### src/rtl/vga_sync_recover.sv
// Recovers hcount/vcount/blanking from raw VGA hsync/vsync, tracks lock and flags timing errors.
// Optional err_cnt output enabled by VGA_SYNC_RECOVER_ERRCNT_EN.
module vga_sync_recover #(
    parameter int unsigned H_ACTIVE     = 1024,
    parameter int unsigned H_TOTAL      = 1344,
    parameter int unsigned H_SYNC_START = 1048,
    parameter int unsigned H_SYNC_WIDTH = 136,
    parameter int unsigned V_ACTIVE     = 768,
    parameter int unsigned V_TOTAL      = 806,
    parameter int unsigned V_SYNC_START = 771,
    parameter int unsigned V_SYNC_WIDTH = 6,
    parameter int unsigned LOCK_LINES   = 4
) (
    input  logic        clk,
    input  logic        rst,
    input  logic        hsync_in,
    input  logic        vsync_in,
    output logic [10:0] hcount_out,
    output logic [10:0] vcount_out,
    output logic        hblnk_out,
    output logic        vblnk_out,
    output logic        hsync_out,
    output logic        vsync_out,
    output logic        locked,
    output logic        sync_err
`ifdef VGA_SYNC_RECOVER_ERRCNT_EN
    ,
    output logic [7:0]  err_cnt
`endif
);

    localparam int unsigned CW  = 11;
    localparam int unsigned GLW = $clog2(LOCK_LINES + 1);

    localparam logic [CW-1:0] H_ACT   = CW'(H_ACTIVE);
    localparam logic [CW-1:0] H_LAST  = CW'(H_TOTAL - 1);
    localparam logic [CW-1:0] H_SS    = CW'(H_SYNC_START);
    localparam logic [CW-1:0] H_SE    = CW'((H_SYNC_START + H_SYNC_WIDTH) % H_TOTAL);
    localparam logic [CW-1:0] H_ALIGN = CW'((H_SYNC_START + 1) % H_TOTAL);
    localparam logic [CW-1:0] V_ACT   = CW'(V_ACTIVE);
    localparam logic [CW-1:0] V_LAST  = CW'(V_TOTAL - 1);
    localparam logic [CW-1:0] V_SS    = CW'(V_SYNC_START);
    localparam logic [CW-1:0] V_SE    = CW'(V_SYNC_START + V_SYNC_WIDTH);
    localparam logic [GLW-1:0] GL_MAX = GLW'(LOCK_LINES);

    localparam logic [1:0] ST_SEARCH = 2'd0;
    localparam logic [1:0] ST_HTRACK = 2'd1;
    localparam logic [1:0] ST_LOCKED = 2'd2;

    logic           hs_q, hs_d, hs_dly_q, hs_dly_d;
    logic           vs_q, vs_d, vs_dly_q, vs_dly_d;
    logic           vld1_q, vld1_d, vld2_q, vld2_d;
    logic [1:0]     state_q, state_d;
    logic [CW-1:0]  h_cnt_q, h_cnt_d, v_cnt_q, v_cnt_d;
    logic [GLW-1:0] good_q, good_d;
    logic [CW-1:0]  hcount_q, hcount_d, vcount_q, vcount_d;
    logic           hblnk_q, hblnk_d, vblnk_q, vblnk_d;
    logic           hsync_q, hsync_d, vsync_q, vsync_d;
    logic           locked_q, locked_d, sync_err_q, sync_err_d;

    logic           h_rise, h_fall, v_rise, v_fall, h_wrap;
    logic           h_bad_rise, h_miss, h_bad_fall, v_bad_rise, v_bad_fall, v_outside;
    logic           err, load_v, lock_nxt;
    logic [CW-1:0]  h_next, v_next, v_cur;

    // Edges are only trusted once both pipeline stages hold post-reset samples.
    always_comb begin
        hs_d     = hsync_in;
        vs_d     = vsync_in;
        hs_dly_d = hs_q;
        vs_dly_d = vs_q;
        vld1_d   = 1'b1;
        vld2_d   = vld1_q;
        h_rise   = vld2_q & hs_q & ~hs_dly_q;
        h_fall   = vld2_q & ~hs_q & hs_dly_q;
        v_rise   = vld2_q & vs_q & ~vs_dly_q;
        v_fall   = vld2_q & ~vs_q & vs_dly_q;
        h_wrap   = (h_cnt_q == H_LAST);
        h_next   = h_wrap ? '0 : h_cnt_q + CW'(1);
        if (h_wrap) begin
            v_next = (v_cnt_q == V_LAST) ? '0 : v_cnt_q + CW'(1);
        end else begin
            v_next = v_cnt_q;
        end
        h_bad_rise = h_rise & (h_cnt_q != H_SS);
        h_miss     = (h_cnt_q == H_SS) & ~hs_q;
        h_bad_fall = h_fall & (h_cnt_q != H_SE);
        v_bad_rise = v_rise & ~((h_cnt_q == '0) & (v_cnt_q == V_SS));
        v_bad_fall = v_fall & ~((h_cnt_q == '0) & (v_cnt_q == V_SE));
        v_outside  = vs_q & ((v_cnt_q < V_SS) | (v_cnt_q >= V_SE));
    end

    // Lock FSM and recovered counters; h_cnt_q/v_cnt_q index the pixel held in hs_q/vs_q.
    always_comb begin
        state_d = state_q;
        h_cnt_d = h_cnt_q;
        v_cnt_d = v_cnt_q;
        good_d  = good_q;
        err     = 1'b0;
        load_v  = 1'b0;
        case (state_q)
            ST_SEARCH: begin
                h_cnt_d = '0;
                v_cnt_d = '0;
                if (h_rise) begin
                    h_cnt_d = H_ALIGN;
                    good_d  = '0;
                    state_d = ST_HTRACK;
                end
            end
            ST_HTRACK: begin
                h_cnt_d = h_next;
                v_cnt_d = v_next;
                if (h_bad_rise) begin
                    h_cnt_d = H_ALIGN;
                    good_d  = '0;
                end else if (h_fall) begin
                    if (h_cnt_q == H_SE) begin
                        good_d = (good_q == GL_MAX) ? good_q : good_q + GLW'(1);
                    end else begin
                        good_d = '0;
                    end
                end else if (h_miss) begin
                    good_d = '0;
                end
                if (!h_bad_rise && v_rise && (h_cnt_q == '0) && (good_q == GL_MAX)) begin
                    load_v  = 1'b1;
                    v_cnt_d = V_SS;
                    state_d = ST_LOCKED;
                end
            end
            ST_LOCKED: begin
                h_cnt_d = h_next;
                v_cnt_d = v_next;
                err = h_bad_rise | h_miss | h_bad_fall | v_bad_rise | v_bad_fall | v_outside;
                if (h_bad_rise) begin
                    h_cnt_d = H_ALIGN;
                    good_d  = '0;
                    state_d = ST_HTRACK;
                end else if (err) begin
                    state_d = ST_SEARCH;
                end
            end
            default: begin
                state_d = ST_SEARCH;
            end
        endcase
    end

    // Registered outputs, forced to the blanked idle pattern whenever not locked.
    always_comb begin
        lock_nxt   = (state_d == ST_LOCKED);
        v_cur      = load_v ? V_SS : v_cnt_q;
        hcount_d   = lock_nxt ? h_cnt_q : '0;
        vcount_d   = lock_nxt ? v_cur : '0;
        hblnk_d    = lock_nxt ? (h_cnt_q >= H_ACT) : 1'b1;
        vblnk_d    = lock_nxt ? (v_cur >= V_ACT) : 1'b1;
        hsync_d    = hs_q;
        vsync_d    = vs_q;
        locked_d   = lock_nxt;
        sync_err_d = err;
    end

    always_ff @(posedge clk) begin
        if (rst) begin
            hs_q       <= 1'b0;
            hs_dly_q   <= 1'b0;
            vs_q       <= 1'b0;
            vs_dly_q   <= 1'b0;
            vld1_q     <= 1'b0;
            vld2_q     <= 1'b0;
            state_q    <= ST_SEARCH;
            h_cnt_q    <= '0;
            v_cnt_q    <= '0;
            good_q     <= '0;
            hcount_q   <= '0;
            vcount_q   <= '0;
            hblnk_q    <= 1'b1;
            vblnk_q    <= 1'b1;
            hsync_q    <= 1'b0;
            vsync_q    <= 1'b0;
            locked_q   <= 1'b0;
            sync_err_q <= 1'b0;
        end else begin
            hs_q       <= hs_d;
            hs_dly_q   <= hs_dly_d;
            vs_q       <= vs_d;
            vs_dly_q   <= vs_dly_d;
            vld1_q     <= vld1_d;
            vld2_q     <= vld2_d;
            state_q    <= state_d;
            h_cnt_q    <= h_cnt_d;
            v_cnt_q    <= v_cnt_d;
            good_q     <= good_d;
            hcount_q   <= hcount_d;
            vcount_q   <= vcount_d;
            hblnk_q    <= hblnk_d;
            vblnk_q    <= vblnk_d;
            hsync_q    <= hsync_d;
            vsync_q    <= vsync_d;
            locked_q   <= locked_d;
            sync_err_q <= sync_err_d;
        end
    end

    assign hcount_out = hcount_q;
    assign vcount_out = vcount_q;
    assign hblnk_out  = hblnk_q;
    assign vblnk_out  = vblnk_q;
    assign hsync_out  = hsync_q;
    assign vsync_out  = vsync_q;
    assign locked     = locked_q;
    assign sync_err   = sync_err_q;

`ifdef VGA_SYNC_RECOVER_ERRCNT_EN
    logic [7:0] err_cnt_q, err_cnt_d;

    // Saturating count of sync_err pulses, cleared only by reset.
    always_comb begin
        err_cnt_d = err_cnt_q;
        if (sync_err_d && (err_cnt_q != 8'hFF)) begin
            err_cnt_d = err_cnt_q + 8'd1;
        end
    end

    always_ff @(posedge clk) begin
        if (rst) begin
            err_cnt_q <= '0;
        end else begin
            err_cnt_q <= err_cnt_d;
        end
    end

    assign err_cnt = err_cnt_q;
`endif

endmodule

### config.mk
export PLATFORM = ihp-sg13g2
export DESIGN_NAME = vga_sync_recover
export DESIGN_NICKNAME = d
export VERILOG_FILES = /design/src/rtl/vga_sync_recover.sv
export SDC_FILE = /design/constraint.sdc
export NUM_CORES = 1
export LEC_CHECK = 0
export ABC_AREA = 1
export BUFFER_PORTS_ARGS = -buffer_cell sg13g2_buf_4
export CAP_MARGIN = 20
export CORE_ASPECT_RATIO = 1.75
export CORE_UTILIZATION = 35
export CTS_BUF_LIST = sg13g2_buf_16
export CTS_CLUSTER_DIAMETER = 100
export DETAILED_ROUTE_END_ITERATION = 10
export PLACE_DENSITY = 0.61
export SLEW_MARGIN = 10
export SYNTH_ARGS = -nofsm -noshare
export SYNTH_HDL_FRONTEND = slang
export SYNTH_SLANG_ARGS = --single-unit
### constraint.sdc
create_clock -name clk -period 4.3 [get_ports clk]
set_clock_uncertainty 0.05 [all_clocks]
set_input_delay 0.43 -clock clk [delete_from_list [all_inputs] [get_ports clk]]
set_output_delay 0.43 -clock clk [all_outputs]
set_load 0.005 [all_outputs]
==> summary.md, run 1 <==
| Metric | Value |
|---|---|
| Power Density | 227.6 nW/um2 |
| Aggregate routed wire length | 8869 um |
| Failing checks | max-fanout violations |
| Max-fanout violation count | 1 |
| Final #Nets | 441 |
| Crit path DAT | 1.96 ns |
| H-tree Lvls | 4 |
| HP Class | flip-flop to flip-flop |
| Later-pin clock latency in the skew report | 0.21 ns |
| Drt wl/cell | 20.11 um |
| Clock buffer count from CTS | 17 |
| Setup WS pre-CTS | 2.400 ns |
| Capturing element type of the critical path | flip-flop |
| Largest net degree at the start of global routing | 17 |
| Tapcell Cnt | 0 |
| CTS clk-pin slew, worst paths | 0.02 ns |
| Wire length on Metal3 | 3502 um |
| Setup slack after layout | 2.373 ns |
| Library cells used by synthesis | 27 |
| Gp weighted congestion | 0.4747 |
| Initial antenna violation count | 0 |
| Post-DRT Antenna Nets | 0 |
| Metal2 WL | 4923 um |
| Die W | 126.0 um |
| Row cnt | 41 |
| Slew @ Worst Pin | 0.2859 ns |
| Setup_tns | 0 ns |
| Compound-Gate Fraction of Synth Area | 10.59% |
| Crit-path cells | inv_2 -> nor3_1 -> inv_1 -> nor4_2 -> nor2_1 -> inv_1 -> nand4_1 -> nor2_1 -> nand2_1 -> buf_1 -> a21oi_1 |
| Post_cts resized | 0 |
| Gr usage total | 5.563% |
| Post-synthesis sequential element count | 58 |
| Critical Path Max Stage Delay | 0.29 ns |
| Die Span Y | 194.2 um |
| Sequential group share of total power | 47.9% |
| Leak pwr | 491.3 nW |
| Count of final setup violators | 0 |
| Iteration-0 DRC count of the detailed router | 170 |
| Crit Path Category | flip-flop to flip-flop |
| Mux cell area share after synthesis | 0% |
| CTS sink cnt | 58 |
| Clock Power Share | 50.5% |
| Switching power | 0.2211 mW |
| GRT overflow | 0 |
| Antenna diode count | 0 |
| Area grow syn2layout | 32.95% |
| Vias in the first global route | 2439 |
| CTS Hold Bufs | 0 |
| Max Used Layer | Metal4 |
| Fin. Hold Viols | 0 |
| IR drop worst, VDD | 0.001742 V |
| Share of cells above drive strength 1 | 12.70% |
| Combinational share of power | 1.5% |
| Status | finished with violations |
| DRC viols | 0 |
| Ports | 32 |
| First-pass GRT wire length | 14430 um |
| Max Cap Violations | 0 |
| Initial Utilization | 36.07% |
| Final period utilization | 44.82% |
| Post-Syn Area | 5071 um2 |
| Largest family of logic cells by synthesized area | simple AND/OR/NAND/NOR gates |
| Dominant cells by area after synthesis | dfrbpq_1 56%, a21oi_1 6.8%, nand2_1 6.7% |
| Worst hold stages | 1 |
| Core ar. | 14060 um2 |
| Drt pass-1 iters | 6 |
| RSZ-0062 raised after global routing | false |
| IO Port Bufs | 31 |
| Crit path buffers/inverters | 4 |
| Detailed placement HPWL | 7021 um |
| Synth Flop Type | dfrbpq_1 |
| Gate Count Post-Synth | 329 |
| CTS tree | built |
| Reg2Reg Depth | 11 |
| Detailed-route via count | 2377 |
| Yosys top cell by area | dfrbpq_1 |
| Slew Limit Fails | 0 |
| Clock root cell | buf_16 |
| Fmax | 518.9 MHz |
| Metal4 wire length | 443 um |
| XOR/XNOR share of the synthesized area | 1.145% |
| Yosys Warn Count | 1 |
| CP required | 4.33 ns |
| Bufs on Longest Clock Path | 2 |
| CP top delay family | simple AND/OR/NAND/NOR gates |
| Slew HR | 88.60% |
| CP max-delay cell | nand2_1 |
| Post-synth top area share | 56.03% |
| Internal | 1.313 mW |
| Die area | 24470 um2 |
| Tmin final | 1.927 ns |
| Post-CTS setup buffers | 0 |
| Critical-path maximum fanout | 8 |
| Crit. path cell count | 11 |
| Worst setup SP type | flip-flop |
| Simple-Gate Fraction of Synth Area | 25.55% |
| DR vias/cell | 5.390 |
| Switching Share | 14.41% |
| Avg Inst Size Synth | 15.41 um2 |
| Sequential area share after synthesis | 56.03% |
sequential cells by signal (all words and copies together), names as in the netlist, 2 cells and up:
register	cells
good_q	3
h_cnt_q	11
hcount_out	11
state_q	2
v_cnt_q	11
vcount_out	11
cells by family after synthesis:
logic type                Yosys count
and+or+nand+nor                   152
DFF                                58
AOI/OAI and AO/OA                  57
buffers and inverters              57
xor gates and xnor gates            4
other                               1
metrics by stage:
stage | area, um2 | hold slack, ns | utilization [%] | total power [mW] | std cells
2_1_floorplan | 5485 | 0.1964 | - | 0.7569 | 386
3_3_place_gp | 5939 | 0.2004 | 42.24 | 0.7636 | 418
3_5_place_dp | 5939 | 0.2062 | 42.24 | 0.7640 | 418
4_1_cts | 6742 | 0.2091 | 47.95 | 1.547 | 441
5_1_grt | 6742 | 0.2372 | 47.95 | 1.574 | 441
6_report | 6742 | 0.2080 | 47.95 | 1.534 | 441
area by class of cell:
cell class / count / area [um2]
fillers: 849 / 7317
flip-flops and latches: 58 / 2841
clock buffers: 17 / 771.1
clock inverters: 6 / 32.66
inverters: 48 / 263.1
repair buffers: 41 / 522.5
multi-input cells: 213 / 1891
tie cells: 58 / 420.9
Yosys cell counts (4+ instances only):
master    count
nand2_1      47
buf_1         7
nand4_1       5
nand3_1      24
nor4_1        5
a22oi_1       5
inv_1        47
a21oi_1      38
nor2b_1       5
o21ai_1      12
nor2_1       33
nor3_1       21
xnor2_1       4
dfrbpq_1     58
cells in the final DEF (no fill, tap or decap), drive strengths merged:
| master | Yosys | final |
|---|---|---|
| nor2b | 6 | 6 |
| nand4 | 5 | 5 |
| nand3b | 1 | 1 |
| nor2 | 34 | 34 |
| and2 | 2 | 2 |
| and3 | 1 | 1 |
| nand2 | 49 | 49 |
| nand2b | 1 | 1 |
| a21oi | 38 | 38 |
| xnor2 | 4 | 4 |
| buf | 9 | 58 |
| dfrbpq | 58 | 58 |
| inv | 48 | 54 |
| o21ai | 12 | 12 |
| nor3 | 23 | 23 |
| nor4 | 6 | 6 |
| nand3 | 24 | 24 |
| a221oi | 2 | 2 |
| a22oi | 5 | 5 |
| tiehi | 1 | 58 |
path summary, 6_finish.rpt:
check	startpoint	endpoint	slack, ns
setup / recovery	h_cnt_q[10]$_SDFFE_PP0P_	hcount_out[5]$_SDFF_PP0_	2.37
hold / removal	vld1_q$_DFF_P_	vld2_q$_SDFF_PP0_	0.21
setup reg to reg	h_cnt_q[10]$_SDFFE_PP0P_	hcount_out[5]$_SDFF_PP0_	2.37
hold reg to reg	vld1_q$_DFF_P_	vld2_q$_SDFF_PP0_	0.21
power groups by stage:
stage,registers [mW],logic (mW),clock network [mW]
5_1_grt,0.736,0.0275,0.810
2_1_floorplan,0.740,0.0165,0
4_1_cts,0.736,0.0230,0.788
6_report,0.736,0.0235,0.775
3_3_place_gp,0.741,0.0227,0
3_5_place_dp,0.741,0.0230,0
layer usage:
metal,track usage (%),vias to the layer above
Metal1,-,1305
Metal2,14.98,1017
Metal3,7.538,55
Metal4,0.8016,0
Metal5,0,-
Power figures use the tool's default switching activity.
==> inputs of run 2 (changes only) <==
Clock period 4.3 ns to 2 ns, I/O delays scaled along.
==> run 2 against run 1 <==
Routed wire length grew 3.4%; the run still ends with max-fanout violations unresolved; global-route usage grew 0.14 points; critical path type unchanged; cell count grew 0.91%; count of clock-buffer cells in the layout is the same; clock power grew 120%; largest power group unchanged; via count grew 4.0%; critical endpoint is now vcount_out[5]$_SDFF_PP0_; combinational power grew 120%; register-to-register slack lost 2.1 ns; cell area grew 0.59%.
==> summary.md, run 2 (synthesis results as in run 1) <==
| Metric | Value |
|---|---|
| Max Cap Violations | 0 (unchanged) |
| DRC viols | 0 (unchanged) |
| Filler cells | 858 (was 849) |
| Die W | 126.0 um (unchanged) |
| Crit Path Category | flip-flop to flip-flop (unchanged) |
| Core ar. | 14060 um2 (unchanged) |
| Initial antenna violation count | 0 (unchanged) |
| Tmin final | 1.770 ns (was 1.927 ns) |
| CTS sink cnt | 58 (unchanged) |
| Bufs on Longest Clock Path | 2 (unchanged) |
| Critical-path maximum fanout | 8 (unchanged) |
| Multi-input logic area | 1901 um2 (was 1891 um2) |
| Leak pwr | 490.0 nW (was 491.3 nW) |
| Capturing element type of the critical path | flip-flop (unchanged) |
| CTS clk-pin slew, worst paths | 0.02 ns (about the same) |
| Final period utilization | 88.50% (was 44.82%) |
| Drt pass-1 iters | 4 (was 6) |
| Worst setup SP type | flip-flop (unchanged) |
| Failing checks | max-fanout violations (unchanged) |
| Clock buffer count from CTS | 17 (unchanged) |
| GRT overflow | 0 (unchanged) |
| Share of cells above drive strength 1 | 12.81% (was 12.70%) |
| Aggregate routed wire length | 9171 um (was 8869 um) |
| FF/Latch Area | 2841 um2 (unchanged) |
| Internal | 2.823 mW (was 1.313 mW) |
| H-tree Lvls | 4 (unchanged) |
| Final core utilization | 48.24% (was 47.95%) |
| CP required | 2.02 ns (was 4.33 ns) |
| Vias in the first global route | 2428 (was 2439) |
| Detailed-route via count | 2473 (was 2377) |
| Sequential group share of total power | 47.9% (about the same) |
| Metal4 wire length | 346 um (was 443 um) |
| Gr usage total | 5.701% (was 5.563%) |
| Largest net degree at the start of global routing | 17 (unchanged) |
| Area grow syn2layout | 33.74% (was 32.95%) |
| Wire length on Metal3 | 3497 um (was 3502 um) |
| Row cnt | 41 (unchanged) |
| Clock Power Share | 50.5% (about the same) |
| Tot Pwr | 3.300 mW (was 1.534 mW) |
| RSZ-0062 raised after global routing | false (unchanged) |
| Commonest cells after routing, fill and taps aside | 58 x dfrbpq_1, 58 x tiehi, 53 x inv_1, 47 x nand2_1, 38 x a21oi_1 (unchanged) |
| Fin. Hold Viols | 0 (unchanged) |
| Setup_tns | 0 ns (unchanged) |
| Die area | 24470 um2 (unchanged) |
| Initial Utilization | 36.07% (unchanged) |
| Count of final setup violators | 0 (unchanged) |
| Status | finished with violations (unchanged) |
| Final #Nets | 445 (was 441) |
| Ports | 32 (unchanged) |
| Iteration-0 DRC count of the detailed router | 165 (was 170) |
| Metal2 WL | 5320 um (was 4923 um) |
| DR vias/cell | 5.557 (was 5.390) |
| CTS tree | built (unchanged) |
| Combinational share of power | 1.6% (was 1.5%) |
| Max-fanout violation count | 1 (unchanged) |
| Clock root cell | buf_16 (unchanged) |
| IO Port Bufs | 31 (unchanged) |
| Slew @ Worst Pin | 0.2569 ns (was 0.2859 ns) |
| HP Class | primary input to flip-flop (was flip-flop to flip-flop) |
| Setup slack after layout | 0.2301 ns (was 2.373 ns) |
| Switching power | 0.4764 mW (was 0.2211 mW) |
| Hold Slack | 0.08517 ns (was 0.2080 ns) |
| Reg2Reg Depth | 10 (was 11) |
| Die Span Y | 194.2 um (unchanged) |
| Drt wl/cell | 20.61 um (was 20.11 um) |
| Power Density | 486.5 nW/um2 (was 227.6 nW/um2) |
| Slew Limit Fails | 0 (unchanged) |
| IR drop worst, VDD | 0.004311 V (was 0.001742 V) |
| Setup WS pre-CTS | 0.1755 ns (was 2.400 ns) |
| First-pass GRT wire length | 14820 um (was 14430 um) |
| Slew HR | 89.75% (was 88.60%) |
| Antenna diode count | 0 (unchanged) |
| Later-pin clock latency in the skew report | 0.22 ns (was 0.21 ns) |
| Worst hold stages | 2 (was 1) |
| Switching Share | 14.44% (was 14.41%) |
| Tapcell Cnt | 0 (unchanged) |
| Post-DRT Antenna Nets | 0 (unchanged) |
| Detailed placement HPWL | 7252 um (was 7021 um) |
| Gp weighted congestion | 0.4733 (was 0.4747) |
| Fmax | 565.0 MHz (was 518.9 MHz) |
| Crit path DAT | 1.79 ns (was 1.96 ns) |
==> run 2: changes by cell type in the layout (fill, tap and decap cells not counted) <==
cell,change
buf_1,+4
nor4_1,-1
nor4_2,+1
==> run 2: metrics by stage <==
| step | std cells | area [um2] |
|---|---|---|
| detailed placement | 422 | 5968 |
| finish | 445 | 6782 |
| global placement | 422 | 5968 |
| CTS | 445 | 6771 |
| global route | 445 | 6782 |
| floorplan | 386 | 5485 |
==> run 2: final timing paths <==
check	startpoint	to	slack [ns]
worst max register to register	h_cnt_q[6]$_SDFFE_PP0P_	vcount_out[5]$_SDFF_PP0_	0.23
worst max-delay path	h_cnt_q[6]$_SDFFE_PP0P_	vcount_out[5]$_SDFF_PP0_	0.23
worst min register to register	vld1_q$_DFF_P_	vld2_q$_SDFF_PP0_	0.21
worst min-delay path	hsync_in	hs_dly_d$_SDFF_PP0_	0.09
==> run 2: repair_timing <==
item / CTS / global route
endpoints found under the setup margin: 0 / 10
hold buffers: 0 / 0
setup buffers: 0 / 0
resized for setup: 0 / 1
==> run 2: layer usage <==
layer	up-vias	global-route usage, %	part of all wire (%)
Metal1	1311	-	-
Metal4	2	0.07820	3.8
Metal5	-	0	0.076
Metal2	1092	16.13	58
Metal3	68	7.699	38
==> run 2: layout make-up <==
type,count,share of cell area (%)
flip-flops and latches,58,41.89
multi-input cells,213,28.04
clock buffers,17,11.37
repair buffers,45,8.133
tie cells,58,6.207
inverters,48,3.879
clock inverters,6,0.4815
==> run 2: worst max-delay path, cell delays in order (launching register included) <==
cell and delay [ns]:
dfrbpq_1 0.19, nor2_1 0.11, nand2_1 0.13, nor4_2 0.23
nand2_1 0.12, nor3_1 0.11, nor4_1 0.06, nor2_1 0.09
nand3_1 0.22, buf_1 0.19, nor3_1 0.12
==> run 2: power groups by stage <==
stage | combinational [mW] | sequential, mW | clock, mW
6_report | 0.0514 | 1.58 | 1.67
5_1_grt | 0.0593 | 1.58 | 1.74
3_5_place_dp | 0.0492 | 1.59 | 0
3_3_place_gp | 0.0483 | 1.59 | 0
4_1_cts | 0.0493 | 1.58 | 1.69
2_1_floorplan | 0.0354 | 1.59 | 0
==> inputs of run 3 (changes only) <==
Settings changed: CORE_UTILIZATION 35 to 30, CTS_CLUSTER_SIZE from default to 5, PLACE_DENSITY 0.61 to 0.55.
==> run 3 against run 2 <==
The run still ends with max-fanout violations unresolved; flip-flop and latch count unchanged; clock power hardly changed; first-iteration DRC count decreased by 6.1%; cell area is 0.48% higher; global-route usage shrank 0.57 points; setup slack got worse by 0.043 ns; register-to-register slack got worse by 0.04 ns.
==> summary.md, run 3 (synthesis results as in run 1) <==
| Metric | Value |
|---|---|
| IR drop worst, VDD | 0.01468 V (was 0.004311 V) |
| Final #Nets | 448 (was 445) |
| First-pass GRT wire length | 15270 um (was 14820 um) |
| Slew HR | 89.69% (was 89.75%) |
| Core ar. | 16660 um2 (was 14060 um2) |
| CP max-delay cell | dfrbpq_1 (was nor4_2) |
| Ports | 32 (unchanged) |
| R2R Path End | v_cnt_q[8]$_SDFFE_PP0P_ (was vcount_out[5]$_SDFF_PP0_) |
| Setup crit start | h_cnt_q[10]$_SDFFE_PP0P_ (was h_cnt_q[6]$_SDFFE_PP0P_) |
| Finished Cell Area | 6815 um2 (was 6782 um2) |
| Hold Slack | 0.08096 ns (was 0.08517 ns) |
| Detailed placement HPWL | 7620 um (was 7252 um) |
| Setup_tns | 0 ns (unchanged) |
| Detailed-route via count | 2471 (was 2473) |
| Critical Path Max Stage Delay | 0.21 ns (was 0.23 ns) |
| Max Cap Violations | 0 (unchanged) |
| Most frequent cell on the critical path | inv_1 |
| Critical-path maximum fanout | 8 (unchanged) |
| Die area | 27590 um2 (was 24470 um2) |
| FF/Latch Area | 2841 um2 (unchanged) |
| Slew @ Worst Pin | 0.2586 ns (was 0.2569 ns) |
| Iteration-0 DRC count of the detailed router | 155 (was 165) |
| H-tree Lvls | 4 (unchanged) |
| Row cnt | 45 (was 41) |
| Crit path buffers/inverters | 6 (was 1) |
| Clock buffer count from CTS | 17 (unchanged) |
| Global-route Metal4 utilization | 0% (was 0.07820%) |
| CTS tree | built (unchanged) |
| HP Class | primary input to flip-flop (unchanged) |
| IO Port Bufs | 31 (unchanged) |
| R2r startpoint | h_cnt_q[10]$_SDFFE_PP0P_ (was h_cnt_q[6]$_SDFFE_PP0P_) |
| GRT overflow | 0 (unchanged) |
| Final period utilization | 90.64% (was 88.50%) |
| Crit-path cells | inv_2 -> nor3_1 -> inv_1 -> nor4_2 -> nor2_1 -> inv_1 -> nand4_1 -> nor2_1 -> buf_1 -> buf_1 -> inv_1 -> nand2_1 -> nand2_1 -> a21oi_1 (was nor2_1 -> nand2_1 -> nor4_2 -> nand2_1 -> nor3_1 -> nor4_1 -> nor2_1 -> nand3_1 -> buf_1 -> nor3_1) |
| Worst setup SP type | flip-flop (unchanged) |
| Metal2 GRT Util | 14.66% (was 16.13%) |
| Flop2flop setup slack | 0.19 ns (was 0.23 ns) |
| Commonest cells after routing, fill and taps aside | 58 x dfrbpq_1, 58 x tiehi, 53 x inv_1, 47 x nand2_1, 38 x a21oi_1 (unchanged) |
| Die W | 133.3 um (was 126.0 um) |
| Tmin final | 1.813 ns (was 1.770 ns) |
| Crit Path Category | flip-flop to flip-flop (unchanged) |
| Status | finished with violations (unchanged) |
| Vias in the first global route | 2465 (was 2428) |
| Finished Layout Cells | 448 (was 445) |
| Cell area after placement | 5978 um2 (was 5968 um2) |
| Fin. Hold Viols | 0 (unchanged) |
| Area grow syn2layout | 34.38% (was 33.74%) |
| Critical Path Sink | v_cnt_q[8]$_SDFFE_PP0P_ (was vcount_out[5]$_SDFF_PP0_) |
| RSZ-0062 raised after global routing | false (unchanged) |
| DRC viols | 0 (unchanged) |
| CTS sink cnt | 58 (unchanged) |
| Gr usage total | 5.130% (was 5.701%) |
| CP required | 2.03 ns (was 2.02 ns) |
| Aggregate routed wire length | 9429 um (was 9171 um) |
| CTS clk-pin slew, worst paths | 0.02 ns (about the same) |
| Clock root cell | buf_16 (unchanged) |
| Crit path DAT | 1.85 ns (was 1.79 ns) |
| Drt wl/cell | 21.05 um (was 20.61 um) |
| Bufs on Longest Clock Path | 2 (unchanged) |
| GR peak layer | Metal2 (unchanged) |
| Later-pin clock latency in the skew report | 0.22 ns (about the same) |
| Failing checks | max-fanout violations (unchanged) |
| Fmax | 551.6 MHz (was 565.0 MHz) |
| Tapcell Cnt | 0 (unchanged) |
| Initial Utilization | 30.45% (was 36.07%) |
| Capturing element type of the critical path | flip-flop (unchanged) |
| Reg2Reg Depth | 14 (was 10) |
| Filler cells | 1059 (was 858) |
| Slew Limit Fails | 0 (unchanged) |
| CTS Hold Bufs | 0 (unchanged) |
| Multi-input logic area | 1901 um2 (unchanged) |
| Metal3 usage | 6.817% (was 7.699%) |
| Tot Pwr | 3.298 mW (was 3.300 mW) |
| Crit. path cell count | 14 (was 10) |
| Initial antenna violation count | 0 (unchanged) |
| Power Density | 483.9 nW/um2 (was 486.5 nW/um2) |
| Cell count after placement | 423 (was 422) |
| Die Span Y | 207.0 um (was 194.2 um) |
| Max-fanout violation count | 1 (unchanged) |
| Largest net degree at the start of global routing | 17 (unchanged) |
| CP top delay family | simple AND/OR/NAND/NOR gates (unchanged) |
| Gp weighted congestion | 0.4677 (was 0.4733) |
| Count of final setup violators | 0 (unchanged) |
| Post-DRT Antenna Nets | 0 (unchanged) |
| Drt pass-1 iters | 4 (unchanged) |
| Antenna diode count | 0 (unchanged) |
| DR vias/cell | 5.516 (was 5.557) |
| Leak pwr | 647.6 nW (was 490.0 nW) |
| Share of cells above drive strength 1 | 13.39% (was 12.81%) |
[run 3: worst min path at each step]
stage	slack, ns	end	start	depth (start not counted)
6_report	0.08	hs_dly_d$_SDFF_PP0_	hsync_in	2
5_1_grt	0.03	hs_dly_d$_SDFF_PP0_	hsync_in	2
4_1_cts	0.08	hs_dly_d$_SDFF_PP0_	hsync_in	2
3_5_place_dp	0.20	vld2_q$_SDFF_PP0_	vld1_q$_DFF_P_	1
3_3_place_gp	0.20	vld2_q$_SDFF_PP0_	vld1_q$_DFF_P_	1
2_1_floorplan	0.20	vld2_q$_SDFF_PP0_	vld1_q$_DFF_P_	1
[run 3: repair_timing]
item                                    in CTS  in global routing
resized for setup                            0                  1
setup buffers                                0                  2
endpoints found under the setup margin       0                 15
[run 3: routing by layer]
layer	vias up	wire length, um
Metal3	80	3560
Metal5	-	0
Metal4	0	498
Metal2	1072	5370
Metal1	1319	-
[run 3: worst register-to-register path: stages (launching register included)]
cell,delay [ns]
dfrbpq_1,0.21
inv_2,0.07
nor3_1,0.14
inv_1,0.07
nor4_2,0.20
nor2_1,0.11
inv_1,0.04
nand4_1,0.11
nor2_1,0.10
buf_1,0.13
buf_1,0.18
inv_1,0.11
nand2_1,0.06
nand2_1,0.05
a21oi_1,0.06
[run 3: area by class of cell]
cell class	count	share of cell area, %
sequential	58	41.69
multi-input combinational	213	27.90
clock buffer	17	11.32
timing repair buffer	48	8.573
tie	58	6.177
inverter	48	3.860
clock inverter	6	0.4792
[run 3: metrics by stage]
stage / worst slack, ns / util [%]
after global placement: 0.2267 / 35.89
after floorplan: 0.5285 / -
after detailed placement: 0.1347 / 35.89
final: 0.1872 / 40.92
after CTS: 0.1235 / 40.72
after global routing: 0.03215 / 40.92
[run 3: where the power goes]
group          switching (mW)  internal, mW
combinational          0.0371        0.0146
sequential            0.00483          1.58
clock                   0.433          1.23
